===== config.mk =====
export PLATFORM = asap7
export DESIGN_NAME = ram_port_arbiter
export DESIGN_NICKNAME = d
export VERILOG_FILES = /design/src/rtl/ram_arb_pkg.sv /design/src/rtl/ram_read_tracker.sv /design/src/rtl/ram_port_arbiter.sv
export SDC_FILE = /design/constraint.sdc
export NUM_CORES = 1
export LEC_CHECK = 0
export ABC_CLOCK_PERIOD_IN_PS = 300
export BUFFER_PORTS_ARGS = -buffer_cell BUFx3_ASAP7_75t_R
export CORE_UTILIZATION = 34
export CORNER = BC
export CTS_CLUSTER_DIAMETER = 10
export CTS_CLUSTER_SIZE = 16
export DETAILED_ROUTE_END_ITERATION = 12
export PLACE_DENSITY = 0.79
export SLEW_MARGIN = 0
export SYNTH_ARGS = -nofsm -noshare
export SYNTH_HDL_FRONTEND = slang
export SYNTH_SLANG_ARGS = --single-unit

===== constraint.sdc =====
# times in ps, capacitances in fF
create_clock -name clock -period 300 [get_ports clock]
set_clock_uncertainty 10 [all_clocks]
set_input_delay 90 -clock clock [delete_from_list [all_inputs] [get_ports clock]]
set_output_delay 90 -clock clock [all_outputs]
set_load 2 [all_outputs]

===== src/rtl/ram_arb_pkg.sv =====
// Shared types for the RAM port-A arbiter: FSM state encoding, requester id
// and the read-tracking pipeline entry.
package ram_arb_pkg;

    typedef logic [1:0] arb_state_t;

    localparam arb_state_t ST_IDLE = 2'd0;
    localparam arb_state_t ST_OWN0 = 2'd1;
    localparam arb_state_t ST_OWN1 = 2'd2;

    // Requester 0 = CPU datapath, requester 1 = DMA/loader engine.
    typedef logic req_id_t;

    typedef struct packed {
        logic    valid;
        req_id_t id;
    } rd_entry_t;

endpackage


===== src/rtl/ram_read_tracker.sv =====
// Tracks in-flight RAM reads for READ_LAT cycles so each returning datum is
// flagged to the requester that issued it. Writes enter as invalid entries.
module ram_read_tracker
    import ram_arb_pkg::*;
#(
    parameter int READ_LAT = 2
) (
    input  logic      clock_i,
    input  logic      reset_ni,
    input  rd_entry_t entry_i,
    output logic [1:0] rvalid_o
);

    rd_entry_t [READ_LAT-1:0] pipe_q;
    rd_entry_t [READ_LAT-1:0] pipe_d;
    rd_entry_t                tail;

    // Shift every entry one stage towards the tail, new entry at stage 0.
    always_comb begin
        pipe_d    = pipe_q;
        pipe_d[0] = entry_i;
        for (int i = 1; i < READ_LAT; i++) begin
            pipe_d[i] = pipe_q[i-1];
        end
    end

    // Pipeline register; reset flushes every in-flight read.
    always_ff @(posedge clock_i or negedge reset_ni) begin
        if (!reset_ni) begin
            pipe_q <= '0;
        end else begin
            pipe_q <= pipe_d;
        end
    end

    assign tail = pipe_q[READ_LAT-1];

    // Decode the tail entry into a one-hot (or zero) read-valid strobe.
    always_comb begin
        rvalid_o = 2'b00;
        if (tail.valid) begin
            rvalid_o[tail.id] = 1'b1;
        end
    end

endmodule


===== src/rtl/ram_port_arbiter.sv =====
// Round-robin arbiter sharing RAM port A between the CPU datapath (req 0)
// and a DMA/loader (req 1), with bounded lock bursts and read return routing.
// Optional feature macro: ARB_STATS_EN adds saturating grant/stall counters.
//
// Handshake: a requester raises req[i] with we/addr/wdata and holds them
// stable until it sees gnt[i] high; the access is taken at the rising edge
// that ends that cycle. req may remain high for back-to-back accesses.
module ram_port_arbiter
    import ram_arb_pkg::*;
#(
    parameter int READ_LAT  = 2,
    parameter int MAX_BURST = 8,
    parameter int ADDR_W    = 16,
    parameter int DATA_W    = 16
) (
    input  logic              clock,
    input  logic              reset_n,
    input  logic [1:0]        req,
    input  logic [1:0]        lock,
    input  logic [1:0]        we,
    input  logic [ADDR_W-1:0] addr0,
    input  logic [ADDR_W-1:0] addr1,
    input  logic [DATA_W-1:0] wdata0,
    input  logic [DATA_W-1:0] wdata1,
    output logic [1:0]        gnt,
    output logic [1:0]        rvalid,
    output logic [DATA_W-1:0] rdata,
    output logic [ADDR_W-1:0] ram_address,
    output logic [DATA_W-1:0] ram_data,
    output logic              ram_wren,
    input  logic [DATA_W-1:0] ram_q,
`ifdef ARB_STATS_EN
    output logic [15:0]       stat_gnt0,
    output logic [15:0]       stat_gnt1,
    output logic [15:0]       stat_stall,
`endif
    output arb_state_t        dbg_state
);

    localparam int CNT_W = $clog2(MAX_BURST + 1);

    arb_state_t       state_q, state_d;
    logic             rr_q, rr_d;
    logic [CNT_W-1:0] burst_cnt_q, burst_cnt_d;
    logic [1:0]       arb_gnt;
    logic             keep_own;
    logic             burst_at_max;
    rd_entry_t        rd_entry;

    assign burst_at_max = (burst_cnt_q >= CNT_W'(MAX_BURST));

    // Grant selection: a locked owner keeps the port until its burst budget
    // is spent with the other side waiting; otherwise plain round-robin.
    always_comb begin
        arb_gnt  = 2'b00;
        keep_own = 1'b0;
        if (state_q == ST_OWN0 && req[0] && lock[0]) begin
            keep_own = 1'b1;
            arb_gnt  = (burst_at_max && req[1]) ? 2'b10 : 2'b01;
        end else if (state_q == ST_OWN1 && req[1] && lock[1]) begin
            keep_own = 1'b1;
            arb_gnt  = (burst_at_max && req[0]) ? 2'b01 : 2'b10;
        end
        if (!keep_own) begin
            case (req)
                2'b01:   arb_gnt = 2'b01;
                2'b10:   arb_gnt = 2'b10;
                2'b11:   arb_gnt = rr_q ? 2'b10 : 2'b01;
                default: arb_gnt = 2'b00;
            endcase
        end
    end

    // Requests are ignored while reset is held.
    assign gnt = reset_n ? arb_gnt : 2'b00;

    // Next owner, round-robin pointer and consecutive-grant count.
    always_comb begin
        state_d     = ST_IDLE;
        rr_d        = rr_q;
        burst_cnt_d = '0;
        if (gnt[0]) begin
            state_d     = ST_OWN0;
            rr_d        = 1'b1;
            burst_cnt_d = (state_q != ST_OWN0) ? CNT_W'(1) :
                          (burst_at_max ? CNT_W'(1) : burst_cnt_q + CNT_W'(1));
        end else if (gnt[1]) begin
            state_d     = ST_OWN1;
            rr_d        = 1'b0;
            burst_cnt_d = (state_q != ST_OWN1) ? CNT_W'(1) :
                          (burst_at_max ? CNT_W'(1) : burst_cnt_q + CNT_W'(1));
        end
    end

    // Arbiter state registers.
    always_ff @(posedge clock or negedge reset_n) begin
        if (!reset_n) begin
            state_q     <= ST_IDLE;
            rr_q        <= 1'b0;
            burst_cnt_q <= '0;
        end else begin
            state_q     <= state_d;
            rr_q        <= rr_d;
            burst_cnt_q <= burst_cnt_d;
        end
    end

    assign dbg_state = state_q;

    // Port A drive; requester 0 supplies address/data when nobody is granted.
    assign ram_address = gnt[1] ? addr1  : addr0;
    assign ram_data    = gnt[1] ? wdata1 : wdata0;
    assign ram_wren    = |(gnt & we);

    assign rd_entry.valid = |(gnt & ~we);
    assign rd_entry.id    = gnt[1];

    ram_read_tracker #(
        .READ_LAT (READ_LAT)
    ) u_tracker (
        .clock_i  (clock),
        .reset_ni (reset_n),
        .entry_i  (rd_entry),
        .rvalid_o (rvalid)
    );

    assign rdata = ram_q;

`ifdef ARB_STATS_EN
    logic [15:0] stat_gnt0_q, stat_gnt1_q, stat_stall_q;
    logic        stalled;

    assign stalled = |(req & ~gnt);

    // Saturating grant and stall counters.
    always_ff @(posedge clock or negedge reset_n) begin
        if (!reset_n) begin
            stat_gnt0_q  <= '0;
            stat_gnt1_q  <= '0;
            stat_stall_q <= '0;
        end else begin
            if (gnt[0] && stat_gnt0_q != 16'hFFFF) stat_gnt0_q <= stat_gnt0_q + 16'd1;
            if (gnt[1] && stat_gnt1_q != 16'hFFFF) stat_gnt1_q <= stat_gnt1_q + 16'd1;
            if (stalled && stat_stall_q != 16'hFFFF) stat_stall_q <= stat_stall_q + 16'd1;
        end
    end

    assign stat_gnt0  = stat_gnt0_q;
    assign stat_gnt1  = stat_gnt1_q;
    assign stat_stall = stat_stall_q;
`endif

endmodule

==> impl_metrics.toml, run 1 <==
[global_route]
grt_pass1_vias = 1872
globalRouteOverflowTotal = 0
globalRouteTotalUtil = 0.0820
grt_first_pass_wirelength_um = 848
grt_start_max_net_pins = 22

[routing]
antenna_left = 0
m4_wirelength_um = 87
route.detailed.vias_per_inst = 6.03
m2Wirelength_um = 170
m3WireLength_um = 237
route.vias.total = 1959
drc_errors = 0
drt-wirelength-per-cell_um = 1.70
drt_iter0_drc = 26
firstDrtPassIters = 2
routed_wirelength_um = 552

[finish]
area.sequential_um2 = 3.79
area.growth.synth_to_final_pct = 74.8
area_of_combinational_cells_with_multiple_inputs_um2 = 10.1
nNetsFinal = 362
num-fill-cells = 284
post_route_cells_drive_above_1_share = 0.729
diodes = 0
finalCoreUtilization = 0.604

[timing]
report.final.hold_viol_count = 0
worst_hold_slack_ps = 20.7
slew_headroom = 0.870
setup_viol = 34
max_slew.worst_pin.slew_ps = 41.5
rsz_0062_raised_after_global_routing = "yes"
final_critical_path_setup_slack_ps = -38.2
achievable-frequency_ghz = 2.96
final_count_of_pins_violating_max_slew = 0
final.min_clock_period_ps = 338
final.period_utilization = 1.13

[yosys]
yosys.area.top_type = "DFFASRHQNx1"
synth_top_area_frac = 0.221
post-synth-top-count-cell = "OA21x2"
synthDistinctLibCells = 29
postSynthRegisterBits = 10
postSynthAreaPerCell_um2 = 0.111
async_reset_ff_frac = 1.00
yosys_warnings = 1
synth.top_cells.by_count = "35 x OA21x2, 32 x AO21x1, 20 x BUFx2, 11 x INVx1, 10 x DFFASRHQNx1"
ys_dominant_reg_cell = "DFFASRHQNx1"
synth_area_leaders = "DFFASRHQNx1 22%, OA21x2 21%, AO21x1 16%"
netlist_instances = 154
syn_area_um2 = 17.1
synth.yosys.seq_area_share = 0.221

[critical_path]
cp.arrival_ps = 238
cp_data_required_time_ps = 200
critical-path-max-stage-delay_ps = 33
critical_path.max_fanout = 21
startpoint_type = "input pin"
worst_setup_path_end_kind = "output port"
setup.worst_path.class = "input pin to output port"
crit_path_cell_trace = "BUFx12f -> INVx4 -> OR4x2 -> AND5x2 -> NOR2x2 -> BUFx6f -> AO21x1 -> BUFx3"
critical_path.slowest_cell = "AND5x2"

[clocking]
cts_buffers = 3
tritoncts_clock_tree = "done"
number_of_h_tree_branching_levels = 1
clkSlewWorstSetupHoldPaths_ps = 14
clock-root-buffer = "BUFx2"
tritoncts_num_sinks = 10
ctsLongestPathBuffers = 2
worst_skew_pair.late_latency_ps = 29

[floorplan]
io_pins = 143
die_height_um = 9.10
core_region_area_um2 = 49.7
fp.dieArea_um2 = 82.8
start_util = 0.345
fp.dieW_um = 9.10
floorplan.rows = 26

[power]
vdd.ir_drop.worst_mv = 1.73
total_power_uw = 253
power.static_leakage_uw = 0.0201
power_per_cell_area_mw_per_mm2 = 8430

[min_path]
hold_class = "register to register"

[placed_design]
buffer_ports.inserted = 110
gpl.final_weighted_congestion = 0.515
dp_hpwl_um = 460

[run]
timing.max_cap.violations = 0

[outcome]
run_status = "finished with violations"
failed_checks = "negative setup slack"
[kinds of logic after synthesis]
family / synth area share
other cells: 0.00255
buf+inv: 0.191
xor+xnor: 0.00935
simple gates: 0.128
flops: 0.221
compound gates: 0.448
[per-stage QoR]
step / TNS [ps] / std cells / instance area [um^2] / setup slack, ps
6_report: -1253 / 325 / 30.0 / -38.2
3_3_place_gp: -1277 / 313 / 28.0 / -38.5
2_1_floorplan: -337 / 163 / 17.8 / -11.1
5_1_grt: -1383 / 325 / 30.0 / -42.2
4_1_cts: -1216 / 323 / 29.6 / -37.3
3_5_place_dp: -1326 / 313 / 28.0 / -40.2
[cell type report]
type	count	area share
timing repair buffer	136	0.432
multi-input combinational	99	0.336
tap	52	0.0506
sequential	10	0.126
tie	10	0.0146
clock buffer	4	0.0131
inverter	14	0.0272
[worst paths after layout]
path / start / to / slack, ps / cells after the start
max reg2reg: dbg_state[0]$_DFF_PN0_ / burst_cnt_q[3]$_DFF_PN0_ / 72 / 7
min reg2reg: u_tracker.pipe_d[3]$_DFF_PN0_ / u_tracker.pipe_q[3]$_DFF_PN0_ / 21 / 1
max: req[1] / ram_data[9] / -38 / 8
min in group asynchronous: reset_n / dbg_state[0]$_DFF_PN0_ / 66 / 3
min: u_tracker.pipe_d[3]$_DFF_PN0_ / u_tracker.pipe_q[3]$_DFF_PN0_ / 21 / 1
max in group asynchronous: reset_n / burst_cnt_q[2]$_DFF_PN0_ / 184 / 4
[state kept, by name (all words and copies together), names as in the netlist]
| register | cells |
|---|---|
| burst_cnt_q | 4 |
| dbg_state | 1 |
| rr_q | 1 |
| u_tracker.pipe_d | 2 |
| u_tracker.pipe_q | 2 |
[worst max-delay path, delay by kind of cell]
kind	cells	cell delay (ps)
AND/OR/NAND/NOR	3	78
AO/OA/AOI/OAI	1	16
buffers and inverters	4	47
[where the power goes]
group / internal, uW / total (uW) / switching [uW]
registers: 41.1 / 47.2 / 6.11
clock network: 28.3 / 46.3 / 18.0
logic: 100 / 159 / 59.2
[metal layers]
metal / part of all wire / GRT usage / vias to the layer above
M6: 0 / 0.000842 / 0
M1: - / - / 756
M5: 0.10 / 0.0483 / 2
M3: 0.43 / 0.150 / 161
M7: 0 / 0 / -
M4: 0.16 / 0.0514 / 83
M2: 0.31 / 0.155 / 957
[placed cells by master (no fill, tap or decap), types with 2 or more instances in the layout]
master,netlist,routed
AND3x1,2,2
DFFASRHQNx1,10,10
BUFx4f,1,2
OR3x1,3,3
BUFx3,3,119
AO21x1,32,32
INVx1,11,8
OR4x2,2,2
BUFx2,20,3
OA211x2,5,5
AND4x2,2,2
OR4x1,2,2
AND4x1,2,2
INVx3,3,3
AO22x2,0,2
BUFx6f,3,14
TIEHIx1,1,10
OA21x2,35,35
NAND2x1,2,2
[timing repair]
action                                  in CTS  in global routing
endpoints found under the setup margin      35                 35
hold buffers                                 0                  0
cloned                                       3                  0
resized for setup                           22                  8
pin swaps                                    7                  5
setup buffers                                4                  3
(Power assumes the default switching activity.)
==> run 2: changes to the inputs <==
--- a/config.mk
+++ b/config.mk
@@ -5,14 +5,14 @@
 export SDC_FILE = /design/constraint.sdc
 export NUM_CORES = 1
 export LEC_CHECK = 0
-export ABC_CLOCK_PERIOD_IN_PS = 300
+export ABC_CLOCK_PERIOD_IN_PS = 325
 export BUFFER_PORTS_ARGS = -buffer_cell BUFx3_ASAP7_75t_R
-export CORE_UTILIZATION = 34
+export CORE_UTILIZATION = 37
 export CORNER = BC
 export CTS_CLUSTER_DIAMETER = 10
 export CTS_CLUSTER_SIZE = 16
 export DETAILED_ROUTE_END_ITERATION = 12
-export PLACE_DENSITY = 0.79
+export PLACE_DENSITY = 0.82
 export SLEW_MARGIN = 0
 export SYNTH_ARGS = -nofsm -noshare
 export SYNTH_HDL_FRONTEND = slang
==> constraint.sdc (replaced) <==
# times in ps, capacitances in fF
create_clock -name clock -period 325 [get_ports clock]
set_clock_uncertainty 10 [all_clocks]
set_input_delay 97.5 -clock clock [delete_from_list [all_inputs] [get_ports clock]]
set_output_delay 97.5 -clock clock [all_outputs]
set_load 2 [all_outputs]
==> impl_metrics.toml, run 2 (synthesis results as in run 1) <==
[placed_design]
placed_area_um2 = 27.6
buffer_ports.inserted = 110
dp_hpwl_um = 447
gpl.final_weighted_congestion = 0.548
placed_cells_incl_taps = 306

[timing]
worst_hold_slack_ps = 21.5
timing.setup.tns_ps = -929
final_critical_path_setup_slack_ps = -29.9
final.min_clock_period_ps = 355
max_slew.worst_pin.slew_ps = 42.5
rsz_0062_raised_after_global_routing = "yes"
setup_viol = 34
report.final.hold_viol_count = 0
slew_headroom = 0.867
final.period_utilization = 1.09
achievable-frequency_ghz = 2.82
final_count_of_pins_violating_max_slew = 0

[min_path]
min_from = "u_tracker.pipe_d[3]$_DFF_PN0_"
min_path_cells = 1
hold_end = "u_tracker.pipe_q[3]$_DFF_PN0_"
hold_class = "register to register"

[clocking]
worst_skew_pair.late_latency_ps = 28
clkSlewWorstSetupHoldPaths_ps = 13
ctsLongestPathBuffers = 2
tritoncts_num_sinks = 10
clock-root-buffer = "BUFx2"
cts_buffers = 3
number_of_h_tree_branching_levels = 1
tritoncts_clock_tree = "done"

[finish]
post_route_cells_drive_above_1_share = 0.718
final_cell_mix = "115 x BUFx3, 35 x OA21x2, 32 x AO21x1, 10 x DFFASRHQNx1, 10 x TIEHIx1"
top_register = "burst_cnt_q"
final_cell_area_um2 = 29.1
nNetsFinal = 356
layout.cells.non_filler = 314
diodes = 0
largest_reg_flops = 4
num-fill-cells = 241
area.sequential_um2 = 3.79
layout.cells.most_common = "BUFx3"
area_of_combinational_cells_with_multiple_inputs_um2 = 10.1
area.growth.synth_to_final_pct = 69.8

[global_route]
grt_pass1_vias = 1851
grt_first_pass_wirelength_um = 853
globalRouteOverflowTotal = 0
grt_start_max_net_pins = 18
globalRouteTotalUtil = 0.0856

[floorplan]
fp.dieW_um = 8.81
io_pins = 143
die_height_um = 8.81
core_region_area_um2 = 43.7
floorplan.rows = 24
fp.dieArea_um2 = 77.6
start_util = 0.392

[routing]
route.vias.total = 1958
drt_iter0_drc = 16
routed_wirelength_um = 556
route.detailed.vias_per_inst = 6.24
antenna_left = 0
drc_errors = 0
drt-wirelength-per-cell_um = 1.77
firstDrtPassIters = 3

[critical_path]
setup.worst_path.class = "input pin to output port"
cp_data_required_time_ps = 218
worst-r2r-setup-slack_ps = 88
critical_path.slowest_cell = "AND5x2"
r2r_cells = 9
cp.arrival_ps = 247
startpoint_type = "input pin"
critical_path.max_fanout = 5
crit_path_cell_trace = "BUFx12f -> INVx4 -> OR4x2 -> AND5x2 -> NOR2x2 -> BUFx6f -> INVx3 -> AO22x2 -> BUFx3"
critical_path.reg2reg.endpoint = "u_tracker.pipe_d[3]$_DFF_PN0_"
path_buf_inv = 5
critical_path.reg2reg.startpoint = "dbg_state[0]$_DFF_PN0_"
worst_setup_path_end_kind = "output port"
critical-path-max-stage-delay_ps = 33
critical_path.top_delay_family = "simple AND/OR/NAND/NOR gates"

[outcome]
failed_checks = "negative setup slack"
run_status = "finished with violations"

[power]
vdd.ir_drop.worst_mv = 1.21
power.static_leakage_uw = 0.0193
power_per_cell_area_mw_per_mm2 = 7390

[run]
timing.max_cap.violations = 0
-- run 2: how the worst max path moves through the flow --
stage                      end    from  cells after the start
6_report              ram_wren  req[1]                      9
5_1_grt               ram_wren  req[1]                      9
4_1_cts               ram_wren  req[1]                      9
3_5_place_dp       ram_data[9]  req[0]                      8
3_3_place_gp   ram_address[15]  req[0]                      8
2_1_floorplan   ram_address[0]  req[0]                      6
-- run 2: per-stage QoR --
stage | total power, uW | setup WS (ps) | utilization
finish | 215 | -29.9 | 0.666
detailed placement | 180 | -33.7 | 0.631
global route | 221 | -33.1 | 0.666
CTS | 214 | -28.1 | 0.660
global placement | 180 | -32.4 | 0.631
floorplan | 122 | -1.06 | -
-- run 2: power by group --
group          leakage [uW]  internal, uW  switching, uW
Clock              0.000130          12.4           14.6
Sequential          0.00107          38.0           5.72
Combinational        0.0181          90.0           54.2
-- run 2: area by class of cell --
class / count / share of cell area
repair buffers: 130 / 0.426
flip-flops and latches: 10 / 0.130
clock buffers: 3 / 0.00751
tie cells: 10 / 0.0150
well taps: 48 / 0.0481
inverters: 14 / 0.0280
multi-input cells: 99 / 0.346
-- run 2: what timing repair did --
action,CTS,global route
endpoints found under the setup margin,35,35
resized for setup,21,5
hold buffers,0,0
gates cloned,4,0
pin swaps,7,2
setup buffers,0,1
hold endpoints to repair,0,0
-- run 2: metal layers --
| layer | GRT usage | routed length, um | part of all wire | up-vias |
|---|---|---|---|---|
| M1 | - | - | - | 743 |
| M2 | 0.154 | 165 | 0.30 | 940 |
| M3 | 0.150 | 233 | 0.42 | 173 |
| M4 | 0.0499 | 80 | 0.14 | 92 |
| M5 | 0.0701 | 74 | 0.13 | 10 |
| M6 | 0.00345 | 1 | 0.0018 | 0 |
| M7 | 0 | 0 | 0 | - |
==> run 3: changes to the inputs <==
--- a/config.mk
+++ b/config.mk
@@ -13,6 +13,7 @@
 export CTS_CLUSTER_SIZE = 16
 export DETAILED_ROUTE_END_ITERATION = 12
 export PLACE_DENSITY = 0.82
+export RECOVER_POWER = 100
 export SLEW_MARGIN = 0
 export SYNTH_ARGS = -nofsm -noshare
 export SYNTH_HDL_FRONTEND = slang
==> impl_metrics.toml, run 3 (synthesis results as in run 1) <==
[clocking]
tritoncts_clock_tree = "done"
ctsLongestPathBuffers = 2
number_of_h_tree_branching_levels = 1
clock-root-buffer = "BUFx2"
cts_buffers = 3
worst_skew_pair.late_latency_ps = 28
clkSlewWorstSetupHoldPaths_ps = 13
tritoncts_num_sinks = 10
cts_hold_buf = 0

[floorplan]
fp.dieArea_um2 = 77.6
io_pins = 143
floorplan.rows = 24
start_util = 0.392
fp.dieW_um = 8.81
core_region_area_um2 = 43.7
die_height_um = 8.81

[global_route]
globalRouteOverflowTotal = 0
grt_start_max_net_pins = 18
globalRouteTotalUtil = 0.0856
grt_pass1_vias = 1851
grt_first_pass_wirelength_um = 853

[power]
vdd.ir_drop.worst_mv = 1.20
netSwitchingPower_uw = 74.5
pwr-share-seq = 0.204
swShare = 0.348
clock_power_share = 0.126
power_per_cell_area_mw_per_mm2 = 7380
cell_internal_pwr_uw = 139
total_power_uw = 214
comb_power_share = 0.669
power.static_leakage_uw = 0.0192

[finish]
post_route_cells_drive_above_1_share = 0.718
final_cell_mix = "108 x BUFx3, 35 x OA21x2, 32 x AO21x1"
diodes = 0
layout.cells.most_common = "BUFx3"
nNetsFinal = 356
top_register = "burst_cnt_q"
num-fill-cells = 244
largest_reg_flops = 4
finalCoreUtilization = 0.663
area.growth.synth_to_final_pct = 69.2
final_cell_area_um2 = 29.0

[critical_path]
cp.arrival_ps = 247
critical_path.top_delay_family = "simple AND/OR/NAND/NOR gates"
startpoint_type = "input pin"
crit_path_cell_trace = "BUFx12f -> INVx4 -> OR4x2 -> AND5x2 -> NOR2x2 -> BUFx6f -> INVx3 -> AO22x2 -> BUFx3"
critical_path.slowest_cell = "AND5x2"
path_buf_inv = 5
setup.worst_path.class = "input pin to output port"
cp_data_required_time_ps = 218
worst_setup_path_end_kind = "output port"
critical-path-max-stage-delay_ps = 33
critical_path.max_fanout = 5

[routing]
drt_iter0_drc = 16
routed_wirelength_um = 556
antenna_left = 0
drt-wirelength-per-cell_um = 1.77
route.detailed.vias_per_inst = 6.24
firstDrtPassIters = 3
route.vias.total = 1958
drc_errors = 0

[timing]
report.final.hold_viol_count = 0
timing.setup.tns_ps = -929
slew_headroom = 0.867
max_slew.worst_pin.slew_ps = 42.5
achievable-frequency_ghz = 2.82
final_count_of_pins_violating_max_slew = 0
rsz_0062_raised_after_global_routing = "yes"
worst_hold_slack_ps = 21.5
final.period_utilization = 1.09
final.min_clock_period_ps = 355
final_critical_path_setup_slack_ps = -29.9
setup_viol = 34

[outcome]
run_status = "finished with violations"
failed_checks = "negative setup slack"

[placed_design]
dp_hpwl_um = 447
placed_area_um2 = 27.6
buffer_ports.inserted = 110
gpl.final_weighted_congestion = 0.548

[min_path]
hold_class = "register to register"

[run]
timing.max_cap.violations = 0
## run 3: path summary, 6_finish.rpt
kind | slack (ps) | depth (start not counted) | from | end
worst max-delay path | -30 | 9 | req[1] | ram_wren
worst min-delay path | 22 | 1 | u_tracker.pipe_d[3]$_DFF_PN0_ | u_tracker.pipe_q[3]$_DFF_PN0_
worst max register to register | 88 | 9 | dbg_state[0]$_DFF_PN0_ | u_tracker.pipe_d[3]$_DFF_PN0_
worst min register to register | 22 | 1 | u_tracker.pipe_d[3]$_DFF_PN0_ | u_tracker.pipe_q[3]$_DFF_PN0_
max in group asynchronous | 217 | 2 | reset_n | burst_cnt_q[0]$_DFF_PN0_
min in group asynchronous | 75 | 2 | reset_n | burst_cnt_q[3]$_DFF_PN0_
## run 3: per-layer routing
metal / vias to the layer above / track usage / wire [um]
M7: - / 0 / 0
M2: 940 / 0.154 / 165
M4: 92 / 0.0499 / 81
M5: 10 / 0.0701 / 74
M6: 0 / 0.00345 / 1
M1: 743 / - / -
M3: 173 / 0.150 / 233
## run 3: layout make-up
class / instances / area, um^2 / area share
Tie cell: 10 / 0.437 / 0.0151
Multi-Input combinational cell: 99 / 10.1 / 0.347
Tap cell: 48 / 1.40 / 0.0482
Inverter: 14 / 0.816 / 0.0281
Timing Repair Buffer: 130 / 12.3 / 0.424
Clock buffer: 3 / 0.219 / 0.00754
Sequential cell: 10 / 3.79 / 0.131
## run 3: through the flow
stage	cells	worst slack [ps]
2_1_floorplan	163	-1.06
3_3_place_gp	306	-32.4
3_5_place_dp	306	-33.7
4_1_cts	313	-28.1
5_1_grt	314	-33.1
6_report	314	-29.9
## run 3: what timing repair did
action / in CTS / in global routing
setup buffers: 0 / 1
gates cloned: 4 / 0
endpoints found under the hold margin: 0 / 0
resized for setup: 21 / 5
pin swaps: 7 / 2
endpoints found under the setup margin: 35 / 35
## run 3: power by group through the flow
stage	sequential, uW	combinational, uW	clock [uW]
6_report	43.7	143	27.1
5_1_grt	44.0	148	28.4
4_1_cts	43.8	143	26.9
3_5_place_dp	44.5	136	0
3_3_place_gp	44.5	135	0
2_1_floorplan	43.8	78.5	0
